File: src/rtl/tx_frame_reader_if.sv
// FIFO read port and MAC transmit stream as seen by the frame reader.
// master = reader side, slave = FIFO/MAC side.
interface tx_frame_reader_if #(
   parameter int unsigned DATA_WIDTH = 8
);
   logic                  fifo_empty;
   logic [DATA_WIDTH-1:0] fifo_data;
   logic                  fifo_read;
   logic [DATA_WIDTH-1:0] tx_mac_data;
   logic                  tx_mac_valid;
   logic                  tx_mac_last;
   logic                  tx_mac_ready;

   modport master (
      input  fifo_empty, fifo_data, tx_mac_ready,
      output fifo_read, tx_mac_data, tx_mac_valid, tx_mac_last
   );

   modport slave (
      output fifo_empty, fifo_data, tx_mac_ready,
      input  fifo_read, tx_mac_data, tx_mac_valid, tx_mac_last
   );
endinterface

File: src/rtl/tx_frame_reader.sv
// Pulls queued frames out of the byte FIFO and streams them to the TX MAC,
// with a 2-entry skid buffer and a programmable inter-frame gap.
module tx_frame_reader #(
   parameter int unsigned DATA_WIDTH = 8,
   parameter int unsigned LEN_WIDTH  = 11,
   parameter int unsigned LEN_DEPTH  = 8,
   parameter int unsigned IFG_CYCLES = 12
) (
   input  logic                 clk,
   input  logic                 rst_n,
   input  logic [LEN_WIDTH-1:0] frame_len_in,
   input  logic                 frame_len_valid,
   tx_frame_reader_if.master    bus,
   output logic                 len_full,
   output logic                 len_drop,
   output logic                 underrun,
   output logic                 busy,
   output logic [15:0]          tx_frame_cnt
);
   localparam int unsigned PTR_W = $clog2(LEN_DEPTH);
   localparam int unsigned QP_W  = PTR_W + 1;
   localparam int unsigned GAP_W = (IFG_CYCLES > 1) ? $clog2(IFG_CYCLES + 1) : 1;
   localparam int unsigned CNT_W = 16;

   typedef enum logic [1:0] {
      IDLE = 2'd0,
      SEND = 2'd1,
      GAP  = 2'd2
   } state_e;

   state_e                state_q, state_d;
   logic [LEN_WIDTH-1:0]  rem_rd_q, rem_rd_d;
   logic [LEN_WIDTH-1:0]  rem_tx_q, rem_tx_d;
   logic [GAP_W-1:0]      gap_q, gap_d;
   logic [CNT_W-1:0]      frame_cnt_q, frame_cnt_d;

   logic [LEN_WIDTH-1:0]  lq_mem_q [LEN_DEPTH];
   logic [QP_W-1:0]       lq_wr_q, lq_rd_q;
   logic                  lq_empty_c, lq_full_c, lq_push_c, lq_pop_c;
   logic [LEN_WIDTH-1:0]  lq_head_c;

   logic [DATA_WIDTH-1:0] buf_mem_q [2];
   logic                  buf_wr_q, buf_rd_q;
   logic [1:0]            buf_cnt_q;
   logic                  inflight_q;

   logic                  len_drop_q, under_cond_q, underrun_q;
   logic                  rd_c, valid_c, accept_c, under_cond_c;
   logic [2:0]            occ_c;

   // Length queue status; the extra pointer bit separates full from empty
   assign lq_empty_c = (lq_wr_q == lq_rd_q);
   assign lq_full_c  = (lq_wr_q[PTR_W] != lq_rd_q[PTR_W]) &&
                       (lq_wr_q[PTR_W-1:0] == lq_rd_q[PTR_W-1:0]);
   assign lq_head_c  = lq_mem_q[lq_rd_q[PTR_W-1:0]];
   assign lq_push_c  = frame_len_valid && !lq_full_c && (frame_len_in != '0);

   // Occupancy after this cycle's accept decides whether another read fits
   assign valid_c      = (state_q == SEND) && (buf_cnt_q != 2'd0);
   assign accept_c     = valid_c && bus.tx_mac_ready;
   assign occ_c        = 3'(buf_cnt_q) + 3'(inflight_q) - 3'(accept_c);
   assign under_cond_c = (state_q == SEND) && (rem_rd_q != '0) && (buf_cnt_q == 2'd0) &&
                         !inflight_q && bus.fifo_empty;

   always_comb begin
      state_d     = state_q;
      rem_rd_d    = rem_rd_q;
      rem_tx_d    = rem_tx_q;
      gap_d       = gap_q;
      frame_cnt_d = frame_cnt_q;
      lq_pop_c    = 1'b0;
      rd_c        = 1'b0;
      case (state_q)
         IDLE: begin
            if (!lq_empty_c) begin
               lq_pop_c = 1'b1;
               rem_rd_d = lq_head_c;
               rem_tx_d = lq_head_c;
               state_d  = SEND;
            end
         end
         SEND: begin
            rd_c = (rem_rd_q != '0) && !bus.fifo_empty && (occ_c < 3'd2);
            if (rd_c) begin
               rem_rd_d = rem_rd_q - LEN_WIDTH'(1);
            end
            if (accept_c) begin
               rem_tx_d = rem_tx_q - LEN_WIDTH'(1);
               if (rem_tx_q == LEN_WIDTH'(1)) begin
                  frame_cnt_d = frame_cnt_q + CNT_W'(1);
                  if (IFG_CYCLES == 0) begin
                     state_d = IDLE;
                  end else begin
                     state_d = GAP;
                     gap_d   = GAP_W'(IFG_CYCLES);
                  end
               end
            end
         end
         GAP: begin
            gap_d = gap_q - GAP_W'(1);
            if (gap_q <= GAP_W'(1)) begin
               state_d = IDLE;
            end
         end
         default: begin
            state_d = IDLE;
         end
      endcase
   end

   always_ff @(posedge clk or negedge rst_n) begin
      if (!rst_n) begin
         state_q      <= IDLE;
         rem_rd_q     <= '0;
         rem_tx_q     <= '0;
         gap_q        <= '0;
         frame_cnt_q  <= '0;
         lq_wr_q      <= '0;
         lq_rd_q      <= '0;
         len_drop_q   <= 1'b0;
         under_cond_q <= 1'b0;
         underrun_q   <= 1'b0;
      end else begin
         state_q      <= state_d;
         rem_rd_q     <= rem_rd_d;
         rem_tx_q     <= rem_tx_d;
         gap_q        <= gap_d;
         frame_cnt_q  <= frame_cnt_d;
         if (lq_push_c) lq_wr_q <= lq_wr_q + QP_W'(1);
         if (lq_pop_c)  lq_rd_q <= lq_rd_q + QP_W'(1);
         len_drop_q   <= frame_len_valid && !lq_push_c;
         under_cond_q <= under_cond_c;
         underrun_q   <= under_cond_c && !under_cond_q;
      end
   end

   always_ff @(posedge clk) begin
      if (lq_push_c) begin
         lq_mem_q[lq_wr_q[PTR_W-1:0]] <= frame_len_in;
      end
   end

   // Skid buffer: FIFO data lands one cycle after the read strobe
   always_ff @(posedge clk or negedge rst_n) begin
      if (!rst_n) begin
         buf_mem_q[0] <= '0;
         buf_mem_q[1] <= '0;
         buf_wr_q     <= 1'b0;
         buf_rd_q     <= 1'b0;
         buf_cnt_q    <= 2'd0;
         inflight_q   <= 1'b0;
      end else begin
         inflight_q <= rd_c;
         if (inflight_q) begin
            buf_mem_q[buf_wr_q] <= bus.fifo_data;
            buf_wr_q            <= ~buf_wr_q;
         end
         if (accept_c) begin
            buf_rd_q <= ~buf_rd_q;
         end
         buf_cnt_q <= buf_cnt_q + 2'(inflight_q) - 2'(accept_c);
      end
   end

   assign bus.fifo_read    = rd_c;
   assign bus.tx_mac_data  = buf_mem_q[buf_rd_q];
   assign bus.tx_mac_valid = valid_c;
   assign bus.tx_mac_last  = valid_c && (rem_tx_q == LEN_WIDTH'(1));
   assign len_full         = lq_full_c;
   assign len_drop         = len_drop_q;
   assign underrun         = underrun_q;
   assign busy             = (state_q != IDLE);
   assign tx_frame_cnt     = frame_cnt_q;
endmodule

File: src/flat_wrapper.sv
// flat-port wrapper written by rule: the top's interface ports become plain ports
module tx_frame_reader_flat 
#(
   parameter int unsigned DATA_WIDTH = 8,
   parameter int unsigned LEN_WIDTH  = 11,
   parameter int unsigned LEN_DEPTH  = 8,
   parameter int unsigned IFG_CYCLES = 12
)
  (clk, rst_n, frame_len_in, frame_len_valid, len_full, len_drop, underrun, busy, tx_frame_cnt, bus_fifo_empty, bus_fifo_data, bus_tx_mac_ready, bus_fifo_read, bus_tx_mac_data, bus_tx_mac_valid, bus_tx_mac_last);
  tx_frame_reader_if #(.DATA_WIDTH(DATA_WIDTH)) bus_i ();
  input  logic clk;
  input  logic rst_n;
  input  logic [LEN_WIDTH-1:0] frame_len_in;
  input  logic frame_len_valid;
  output logic len_full;
  output logic len_drop;
  output logic underrun;
  output logic busy;
  output logic [15:0] tx_frame_cnt;
  input wire logic [$bits(bus_i.fifo_empty)-1:0] bus_fifo_empty;
  input wire logic [$bits(bus_i.fifo_data)-1:0] bus_fifo_data;
  input wire logic [$bits(bus_i.tx_mac_ready)-1:0] bus_tx_mac_ready;
  output wire logic [$bits(bus_i.fifo_read)-1:0] bus_fifo_read;
  output wire logic [$bits(bus_i.tx_mac_data)-1:0] bus_tx_mac_data;
  output wire logic [$bits(bus_i.tx_mac_valid)-1:0] bus_tx_mac_valid;
  output wire logic [$bits(bus_i.tx_mac_last)-1:0] bus_tx_mac_last;
  assign bus_i.fifo_empty = bus_fifo_empty;
  assign bus_i.fifo_data = bus_fifo_data;
  assign bus_i.tx_mac_ready = bus_tx_mac_ready;
  assign bus_fifo_read = bus_i.fifo_read;
  assign bus_tx_mac_data = bus_i.tx_mac_data;
  assign bus_tx_mac_valid = bus_i.tx_mac_valid;
  assign bus_tx_mac_last = bus_i.tx_mac_last;
  tx_frame_reader #(.DATA_WIDTH(DATA_WIDTH), .LEN_WIDTH(LEN_WIDTH), .LEN_DEPTH(LEN_DEPTH), .IFG_CYCLES(IFG_CYCLES)) u_core (.clk(clk), .rst_n(rst_n), .frame_len_in(frame_len_in), .frame_len_valid(frame_len_valid), .bus(bus_i), .len_full(len_full), .len_drop(len_drop), .underrun(underrun), .busy(busy), .tx_frame_cnt(tx_frame_cnt));
endmodule
File: config.mk
export PLATFORM = ihp-sg13g2
export DESIGN_NAME = tx_frame_reader_flat
export DESIGN_NICKNAME = d
export VERILOG_FILES = /design/src/rtl/tx_frame_reader_if.sv /design/src/rtl/tx_frame_reader.sv /design/src/flat_wrapper.sv
export SDC_FILE = /design/constraint.sdc
export NUM_CORES = 1
export LEC_CHECK = 0
export BUFFER_PORTS_ARGS = -buffer_cell sg13g2_buf_2
export CAP_MARGIN = 20
export CORE_MARGIN = 24
export CORE_UTILIZATION = 50
export CTS_CLUSTER_SIZE = 4
export DETAILED_ROUTE_END_ITERATION = 16
export GPL_TIMING_DRIVEN = 0
export PLACE_DENSITY = 0.7
export SYNTH_ARGS = -nofsm -noshare
export SYNTH_HDL_FRONTEND = slang
export SYNTH_SLANG_ARGS = --single-unit
File: constraint.sdc
create_clock -name clk -period 1.7 [get_ports clk]
set_input_delay 0.085 -clock clk [delete_from_list [all_inputs] [get_ports clk]]
set_output_delay 0.085 -clock clk [all_outputs]
set_load 0.1 [all_outputs]
File: ihp-sg13g2_excerpts/config.mk
# From ihp-sg13g2/config.mk (excerpt)
# A value set with ?= is a default, which the design's own settings replace.
export DONT_USE_CELLS += \
sg13g2_lgcp_1 \
sg13g2_sighold \
sg13g2_slgcp_1 \
sg13g2_dfrbp_2
export IO_PLACER_V ?= Metal2
export IO_PLACER_H ?= Metal3
export CORE_MARGIN ?= 17.5
export PLACE_DENSITY ?= 0.65
export MIN_ROUTING_LAYER    ?= Metal2
export MAX_ROUTING_LAYER    ?= Metal5
File: ihp-sg13g2_excerpts/tech.lef
# From ihp-sg13g2/lef/sg13g2_tech.lef (excerpt)
LAYER Metal1
  TYPE ROUTING ;
  DIRECTION HORIZONTAL ;
  PITCH 0.42 ;
  WIDTH 0.16 ;
END Metal1
LAYER Metal2
  TYPE ROUTING ;
  DIRECTION VERTICAL ;
  PITCH 0.48 ;
  WIDTH 0.20 ;
END Metal2
LAYER Metal3
  TYPE ROUTING ;
  DIRECTION HORIZONTAL ;
  PITCH 0.42 ;
  WIDTH 0.20 ;
END Metal3
LAYER Metal4
  TYPE ROUTING ;
  DIRECTION VERTICAL ;
  PITCH 0.48 ;
  WIDTH 0.20 ;
END Metal4
LAYER Metal5
  TYPE ROUTING ;
  DIRECTION HORIZONTAL ;
  PITCH 0.42 ;
  WIDTH 0.20 ;
END Metal5
# From ihp-sg13g2/lef/sg13g2_stdcell.lef (excerpt)
SITE CoreSite
  CLASS CORE ;
  SIZE 0.48 BY 3.78 ;
END CoreSite
File: ihp-sg13g2_excerpts/setRC.tcl
# From ihp-sg13g2/setRC.tcl (excerpt)
# Resistance in kohm and capacitance in pF, per um of wire. Final timing uses extracted values instead.
set_layer_rc -layer Metal2 -resistance 2.53519E-03 -capacitance 1.69121E-04
set_layer_rc -layer Metal3 -resistance 1.54329E-03 -capacitance 1.82832E-04
set_layer_rc -layer Metal4 -resistance 6.31424E-04 -capacitance 1.66454E-04
set_layer_rc -layer Metal5 -resistance 6.84051E-04 -capacitance 8.57431E-05
set_wire_rc -signal -resistance 2.07259E-03 -capacitance 1.73072E-04
set_wire_rc -clock -resistance 2.48603E-03 -capacitance 1.44812E-04
File: ihp-sg13g2_excerpts/cells.lib
/* Excerpt of the cell library that the flow read, with its values unchanged. Cells: for some kinds
   of gate, the type with the most instances after synthesis. It also covers part of the worst setup
   path after layout. Delay tables are given for some arcs of that path, cut to the rows and columns
   near its slews and loads. Where several tables fit an arc's edges, the slowest sets its delay;
   tables that set no delay on this path are left out. Everything else is left out. */
/* ihp-sg13g2/lib/sg13g2_stdcell_typ_1p20V_25C.lib */
library (sg13g2_stdcell_typ_1p20V_25C) {
  delay_model : table_lookup;
  capacitive_load_unit (1,pf);
  leakage_power_unit : "1pW";
  time_unit : "1ns";
  voltage_unit : "1V";
  input_threshold_pct_fall : 50;
  input_threshold_pct_rise : 50;
  nom_temperature : 25;
  nom_voltage : 1.2;
  output_threshold_pct_fall : 50;
  output_threshold_pct_rise : 50;
  slew_lower_threshold_pct_fall : 20;
  slew_lower_threshold_pct_rise : 20;
  slew_upper_threshold_pct_fall : 80;
  slew_upper_threshold_pct_rise : 80;
  operating_conditions (sg13g2_stdcell_typ_1p20V_25C) {
    process : 1;
    temperature : 25;
    voltage : 1.2;
  }
  lu_table_template (TIMING_DELAY_7x7ds1) {
    variable_1 : input_net_transition;
    variable_2 : total_output_net_capacitance;
  }
  cell (sg13g2_and3_2) {
    area : 12.7008;
    pin (X) {
      direction : "output";
      function : "(A*B*C)";
      timing () {
        related_pin : "B";
        timing_sense : positive_unate;
        timing_type : combinational;
        cell_fall (TIMING_DELAY_7x7ds1) {
          index_1 ("0.0966, 0.174");
          index_2 ("0.001, 0.0468, 0.078");
          values ( \
            "0.118345, 0.185315, 0.221206", \
            "0.146979, 0.216022, 0.252132" \
          );
        }
      }
    }
    pin (A) {
      direction : "input";
      capacitance : 0.00255446;
    }
    pin (B) {
      direction : "input";
      capacitance : 0.00252396;
    }
    pin (C) {
      direction : "input";
      capacitance : 0.00252784;
    }
  }
  cell (sg13g2_buf_2) {
    area : 9.072;
    pin (X) {
      direction : "output";
      function : "A";
      timing () {
        related_pin : "A";
        timing_sense : positive_unate;
        timing_type : combinational;
        cell_rise (TIMING_DELAY_7x7ds1) {
          index_1 ("0.0186, 0.0966");
          index_2 ("0.0468, 0.078, 0.1296");
          values ( \
            "0.126202, 0.169967, 0.241918", \
            "0.164723, 0.20844, 0.280341" \
          );
        }
      }
    }
    pin (A) {
      direction : "input";
      capacitance : 0.00261926;
    }
  }
  cell (sg13g2_dfrbpq_1) {
    area : 48.9888;
    cell_leakage_power : 510.516;
    pin (Q) {
      direction : "output";
      function : "IQ";
    }
    pin (CLK) {
      direction : "input";
      capacitance : 0.00276968;
    }
    pin (D) {
      direction : "input";
      capacitance : 0.00141962;
    }
    pin (RESET_B) {
      direction : "input";
      capacitance : 0.00508666;
    }
    ff (IQ,IQN) {
      clear : "RESET_B'";
      clocked_on : "CLK";
      next_state : "D";
    }
  }
  cell (sg13g2_mux2_1) {
    area : 18.144;
    cell_leakage_power : 246.339;
    pin (X) {
      direction : "output";
      function : "(!S*A0)+(S*A1)";
      timing () {
        related_pin : "S";
        timing_sense : negative_unate;
        timing_type : combinational;
        when : "(A0 * !A1)";
        cell_fall (TIMING_DELAY_7x7ds1) {
          index_1 ("0.0186, 0.0966, 0.174");
          index_2 ("0.001, 0.0234");
          values ( \
            "0.138607, 0.204684", \
            "0.171992, 0.237997", \
            "0.193266, 0.259153" \
          );
        }
      }
    }
    pin (A0) {
      direction : "input";
      capacitance : 0.00278055;
    }
    pin (A1) {
      direction : "input";
      capacitance : 0.00288461;
    }
    pin (S) {
      direction : "input";
      capacitance : 0.00505031;
    }
  }
  cell (sg13g2_nand2_1) {
    area : 7.2576;
    cell_leakage_power : 81.2456;
    pin (Y) {
      direction : "output";
      function : "!(A*B)";
    }
    pin (A) {
      direction : "input";
      capacitance : 0.00288593;
    }
    pin (B) {
      direction : "input";
      capacitance : 0.00297812;
    }
  }
  cell (sg13g2_o21ai_1) {
    area : 9.072;
    cell_leakage_power : 126.64;
    pin (Y) {
      direction : "output";
      function : "!((A1+A2)*B1)";
    }
    pin (A1) {
      direction : "input";
      capacitance : 0.00337155;
    }
    pin (A2) {
      direction : "input";
      capacitance : 0.0033406;
    }
    pin (B1) {
      direction : "input";
      capacitance : 0.00320963;
    }
  }
  cell (sg13g2_xnor2_1) {
    area : 14.5152;
    cell_leakage_power : 194.767;
    pin (Y) {
      direction : "output";
      function : "!(A^B)";
      timing () {
        related_pin : "B";
        timing_sense : non_unate;
        timing_type : combinational;
        cell_rise (TIMING_DELAY_7x7ds1) {
          index_1 ("0.0966, 0.174, 0.3294");
          index_2 ("0.001, 0.0234");
          values ( \
            "0.0754391, 0.216223", \
            "0.0931871, 0.250497", \
            "0.117208, 0.310498" \
          );
        }
      }
    }
    pin (A) {
      direction : "input";
      capacitance : 0.00562179;
    }
    pin (B) {
      direction : "input";
      capacitance : 0.00508831;
    }
  }
}
======== Word-level counts from Yosys, hierarchy flattened ========
Memories as Yosys holds them, arrays and structs flattened.
Cells that the tools add are included.
Widths: inputs -> output; s select.
storage, ports and cells
  flip-flop bits (word level) ............. 76
  bits in writable memories ............... 88
  input port bits ......................... 24
  output and inout port bits .............. 31
  word-level logic and storage cells ...... 104
  memories ................................ 1
memories
  memory           words  bits a word  read ports  clocked after memory_dff  wr ports  RTL line               RTL
  u_core.lq_mem_q  8      11           1           0                         1         tx_frame_reader.sv:37  logic [LEN_WIDTH-1:0] lq_mem_q [LEN_DEPTH];
cells by class
  $add $sub $neg .......................... 10
  order comparisons ....................... 5
  equal/unequal tests ..................... 11
  mux-type cells .......................... 24
  bitwise operators ....................... 4
  reductions and logical operators ........ 33
operator list
  operator               number
  $pmux 11 s2            2
  $mux 11                3
  $mux 8                 4
  $reduce_bool 11->1     2
  $sub 11x1->11 const B  2
  $add 16x1->16 const B  1
  $bwmux 16              1
  $logic_and 1x1->1      15
  $reduce_and 3->1       4
  $eq 11x1->1 const B    1
  $add 4x1->4 const B    2
  $demux 8 s1            1
  $mux 2                 4
  $mux 4                 2
  $pmux 4 s2             1
  $reduce_bool 2->1      4
  $ne 2x2->1 const B     3
  $pmux 2 s3             1
  $logic_not 1->1        5
  $mux 1                 5
  $eq 4x4->1             1
  $ge 2x2->1 const B     2
  $le 4x1->1 const B     1
  $logic_not 2->1        2
  other kinds (15)       18

======== Logic depth before layout (Yosys ltp) ========
  depth after elaboration ................. 8
  depth in mapped cells ................... 8
  mapped depth without buffers ............ 6

======== Worst setup path before layout ========
Ideal clock, no wire load.
  path type ............................... register to output
  start point ............................. register u_core.state_q[0]
  end point ............................... output port bus_tx_mac_last
  data arrival time ....................... 1,602 ps
  data required time ...................... 1,615 ps
  path slack .............................. 13 ps
  cell stages (with the launch flop) ...... 6
  path buffers ............................ 3
  path through ............................ dfrbpq_1 buf_16 nand2b_1 buf_1 buf_1 nor3_1
on the way
  cells in the longest elaborated chain, start to end .. 3
ends and longest elaborated chain
  what                    RTL line                RTL
  start, declared         tx_frame_reader.sv:31   state_e state_q, state_d;
  start signal, assigned  tx_frame_reader.sv:125  state_q <= state_d;
  $eq 2x1->1              tx_frame_reader.sv:59   assign valid_c = (state_q == SEND) && (buf_cnt_q != 2'd0);
  $logic_and 1x1->1       tx_frame_reader.sv:59
  $logic_and 1x1->1       tx_frame_reader.sv:169  assign bus.tx_mac_last = valid_c && (rem_tx_q == LEN_WIDTH'(1));
  end, declared           flat_wrapper.sv:26      output wire logic [$bits(bus_i.tx_mac_last)-1:0] bus_tx_mac_last;
Every way passes these cells.

======== Worst setup path after layout ========
  start point ............................. register u_core.lq_rd_q[0]
  end point ............................... memory u_core.lq_mem_q[2][3]
on the way
  cells in the longest elaborated chain, start to end .. 7
ends and longest elaborated chain
  what                            RTL line                RTL
  start, declared                 tx_frame_reader.sv:38   logic [QP_W-1:0] lq_wr_q, lq_rd_q;
  start signal, assigned          tx_frame_reader.sv:131  if (lq_pop_c) lq_rd_q <= lq_rd_q + QP_W'(1);
  $eq 3x3->1                      tx_frame_reader.sv:54   (lq_wr_q[PTR_W-1:0] == lq_rd_q[PTR_W-1:0]);
  $logic_and 1x1->1               tx_frame_reader.sv:53   assign lq_full_c = (lq_wr_q[PTR_W] != lq_rd_q[PTR_W]) &&
  $logic_not 1->1                 tx_frame_reader.sv:56   assign lq_push_c = frame_len_valid && !lq_full_c && (frame_len_in != '0);
  $logic_and 1x1->1 (2 in a row)  tx_frame_reader.sv:56
  $mux 1                          tx_frame_reader.sv:139  if (lq_push_c) begin
  $mux 1 (not written as such)    tx_frame_reader.sv:140  lq_mem_q[lq_wr_q[PTR_W-1:0]] <= frame_len_in;
  end, declared                   tx_frame_reader.sv:37
Every way passes these cells.

======== Cells and area after synthesis, for the excerpt's cell types ========
instances and area
  cell                           number  area (µm²)
  dfrbpq_1                       164     8,034.2
  mux2_1                         118     2,141.0
  o21ai_1                        33      299.4
  nand2_1                        29      210.5
  xnor2_1                        28      406.4
  buf_2                          18      163.3
  and3_2                         1       12.7
  types not in the excerpt (30)  262     3,321.4
  total                          653     14,588.9

======== Slew, load and delay along the final worst setup path ========
Extracted parasitics: loads include the wires, and delays are computed at the effective capacitance, not at the whole load.
start of the path
  path type ............................... register to register
  launch clock arrival .................... 0.3704 ns
arcs
  cell      timing arc  transitions   wire delay to the input (ns)  input slew (ns)  load (pF)  arc delay (ns)
  dfrbpq_1  CLK -> Q    rise -> rise  0.0000                        0.0248           0.0048     0.1703
  buf_4     A -> X      rise -> rise  0.0000                        0.0307           0.0889     0.1470
  xnor2_1   B -> Y      rise -> rise  0.0013                        0.1036           0.0087     0.1258
  nand4_1   C -> Y      rise -> fall  0.0001                        0.1077           0.0112     0.1908
  and3_2    B -> X      fall -> fall  0.0001                        0.1563           0.0180     0.1658
  buf_8     A -> X      fall -> fall  0.0001                        0.0458           0.0135     0.0804
  nand4_1   D -> Y      fall -> rise  0.0001                        0.0215           0.0164     0.0808
  buf_4     A -> X      rise -> rise  0.0003                        0.1001           0.0360     0.1425
  buf_2     A -> X      rise -> rise  0.0007                        0.0531           0.0822     0.1922
  mux2_1    S -> X      rise -> fall  0.0010                        0.1729           0.0052     0.2052
at the end point
  data arrival time ....................... 1.8750 ns
  data required time ...................... 1.9473 ns
  path slack .............................. 0.0723 ns

==> out/metrics.yaml <==
run_status:
  status: "finished with violations"
  failed_checks: "max-fanout violations"
finish:
  final_cell_area_um2: 18110
  drive_gt1_share_pct: 17.37
  area_growth_syn_to_layout_pct: 24.15
  fin_util_pct: 63.91
  antennaDiodeCount: 0
  n_fill_cell: 1314
  fin_nets: 943
worst_setup_path:
  crit_chain: "buf_4 > xnor2_1 > nand4_1 > and3_2 > buf_8 > nand4_1 > buf_4 > buf_2 > mux2_1"
  worst_setup_path_end_kind: "flip-flop"
  worstSetupPathType: "flip-flop to flip-flop"
  r2r_start: "u_core.lq_rd_q[0]"
  cp-startpoint: "u_core.lq_rd_q[0]"
  cpPeakStageDelay_ns: 0.21
  crit_required_ns: 1.95
  startpoint_type: "flip-flop"
  crit_arrival_ns: 1.88
  critPathMaxFanout: 8
  crit_slowest_cell: "mux2_1"
yosys:
  synth_seq_cells: 164
  synth-xor-area-share_pct: 3.383
  ys_types: 37
  ys.warnings.count: 1
  yosysSeqAreaShare_pct: 55.07
  synth_compound_area_share_pct: 5.430
  synth_simple_gate_area_share_pct: 9.950
  synthMuxAreaShare_pct: 20.42
  synth_comb_area_leader: "multiplexers"
  avgSynthCellArea_um2: 22.34
  syn_area_um2: 14590
  synth_ff_type: "dfrbpq_1"
  syn_inst: 653
floorplanning:
  start_util_pct: 51.48
  dieHeight_um: 218.8
  dieWidth_um: 218.8
  num_rows: 44
  design.core.area_um2: 28340
  well_tap_count: 0
  num_io_pins: 55
  dieArea_um2: 47880
grt:
  grt_pass1_wl_um: 43080
  grt_pass1_vias: 5974
  antenna_found_initial: 0
  overflow: 0
  grt_max_degree: 17
  grtUsageTotal_pct: 7.906
clocking:
  cts.sinks: 164
  cts_buffer_depth: 3
  clkLatencyLatePin_ns: 0.37
  cts_buffers: 49
  cts.htree.levels: 5
  cts_root_buffer: "buf_8"
  cts_tree: "done"
  clk_pin_slew_ns: 0.03
timing:
  fmax_ghz: 0.6144
  post-route-period-util_pct: 95.75
  worst_slew_pin_slew_ns: 0.3635
  whs_ns: 0.04299
  layout_setup_ws_ns: 0.07226
  period_needed_ns: 1.628
  setup_viol: 0
  slew_violations: 0
  fanout_violations: 1
  fin_skew_ns: 0.01075
  hold_violations: 0
  slew_headroom_pct: 85.50
worst_hold_path:
  hold_path_class: "input pin to async pin"
detailed_routing:
  routedWlPerCell_um: 30.60
  num_vias: 5800
  postRouteAntennaNets: 0
  drt_iter0_markers: 379
  first_pass_iters: 5
  wirelength_um: 28190
  route.detailed.drc: 0
  viasPerCell: 6.298
placement:
  placed_cell_area_um2: 16000
  gp_congestion: 0.5247
  port_buffers: 43
  dp_hpwl_um: 20610
  post-place-ws_ns: -0.3917
job:
  drv_cap: 0
power_and_ir_drop:
  leakage_nw: 787.7
  pwr_density_cell_nw_per_um2: 986.1
  ir_drop_uv: 17630
## flip-flops by register name, indices dropped and copies added (netlist names)
signal               flops
u_core.len_drop          1
u_core.rem_rd_q         11
u_core.buf_wr_q          1
u_core.tx_frame_cnt     16
u_core.buf_cnt_q         2
u_core.lq_wr_q           4
u_core.state_q           2
u_core.inflight_q        1
u_core.buf_mem_q        16
u_core.underrun          1
u_core.lq_rd_q           4
u_core.buf_rd_q          1
u_core.under_cond_q      1
u_core.lq_mem_q         88
u_core.gap_q             4
u_core.rem_tx_q         11
## placed cells by master (no fill, tap or decap)
cell           instances
xor2_1                 6
o21ai_1               33
mux2_1               118
a221oi_1               4
nor4_2                 4
buf_1                 65
dlygate4sd3_1         20
or2_2                  2
nand2b_1              11
or3_1                  1
a21oi_1               14
buf_2                 66
a22oi_1               19
buf_8                 45
inv_4                  1
mux4_1                22
dfrbpq_1             164
xnor2_1               28
nand3b_1               3
nor2b_1                7
and4_1                 3
or4_1                  3
nand2_1               29
tiehi                 88
a21o_1                 8
buf_4                 21
nor4_1                 6
nor3_1                14
nand4_1               18
nor2_1                21
and3_2                 1
nand3_1               17
inv_1                 30
buf_16                17
or2_1                  2
and3_1                 2
nor3_2                 3
and2_1                 5
## routing by layer
layer	track usage, %	routed length, um	up-vias
Metal1	-	-	2937
Metal3	12.10	12130	164
Metal5	0	0	-
Metal4	0.3211	1061	0
Metal2	20.10	14990	2699
## path summary, 6_finish.rpt
| kind | endpoint | slack [ns] | cells after the start |
|---|---|---|---|
| worst min-delay path | u_core.rem_tx_q[5] | 0.04 | 2 |
| worst min register to register | u_core.underrun | 0.23 | 1 |
| worst max-delay path | u_core.lq_mem_q[2][3] | 0.07 | 9 |
| worst max register to register | u_core.lq_mem_q[2][3] | 0.07 | 9 |
| min in group clk | u_core.lq_mem_q[7][5] | 0.09 | 3 |
| max in group asynchronous | u_core.lq_wr_q[0] | 1.08 | 4 |
## worst max-delay path: cells and delay by family (launching register included)
kind / cells / cell delay (ns)
flip-flops: 1 / 0.17
XOR/XNOR: 1 / 0.13
buffers and inverters: 4 / 0.56
multiplexers: 1 / 0.21
AND/OR/NAND/NOR: 3 / 0.44
## where the power goes
group          internal, mW  switching [mW]
sequential             7.52           0.606
combinational          2.76            2.91
clock                  2.80            1.27
## metrics by stage
step,setup TNS [ns],total power [mW],instances
finish,0,17.86,921
global route,-1.397,18.59,921
CTS,0,17.77,913
detailed placement,-18.22,13.57,836
global placement,0,13.21,783
floorplan,0,12.20,740
## what timing repair did
item | 4_1_cts | 5_1_grt
setup buffers | 4 | 8
pin swaps | 6 | 5
endpoints found under the setup margin | 67 | 62
endpoints found under the hold margin | 28 | 0
hold buffers | 20 | 0
gates resized for setup | 22 | 17
## layout make-up
class | count | area (um2) | area share (%)
clock buffers | 49 | 1504 | 8.304
clock inverters | 4 | 21.77 | 0.1202
multi-input cells | 404 | 5732 | 31.64
inverters | 27 | 152.4 | 0.8414
flip-flops and latches | 164 | 8034 | 44.36
repair buffers | 128 | 1348 | 7.443
tie cells | 88 | 638.7 | 3.526
plain buffers | 57 | 682.2 | 3.766
## cells by family after synthesis
logic type                Yosys count
AOI/OAI and AO/OA                  78
xor gates and xnor gates           34
buffers and inverters              84
DFF                               164
muxes                             140
other                               1
and+or+nand+nor                   152
## Yosys cell counts (18+ instances only)
master | number | area [um2]
a22oi_1 | 19 | 206.1
buf_2 | 18 | 163.3
dfrbpq_1 | 164 | 8034
inv_1 | 26 | 141.5
mux2_1 | 118 | 2141
mux4_1 | 22 | 838.3
nand2_1 | 29 | 210.5
nand4_1 | 18 | 196.0
nor2_1 | 21 | 152.4
o21ai_1 | 33 | 299.4
xnor2_1 | 28 | 406.4
Note: power is estimated with default switching activity, not from simulation.
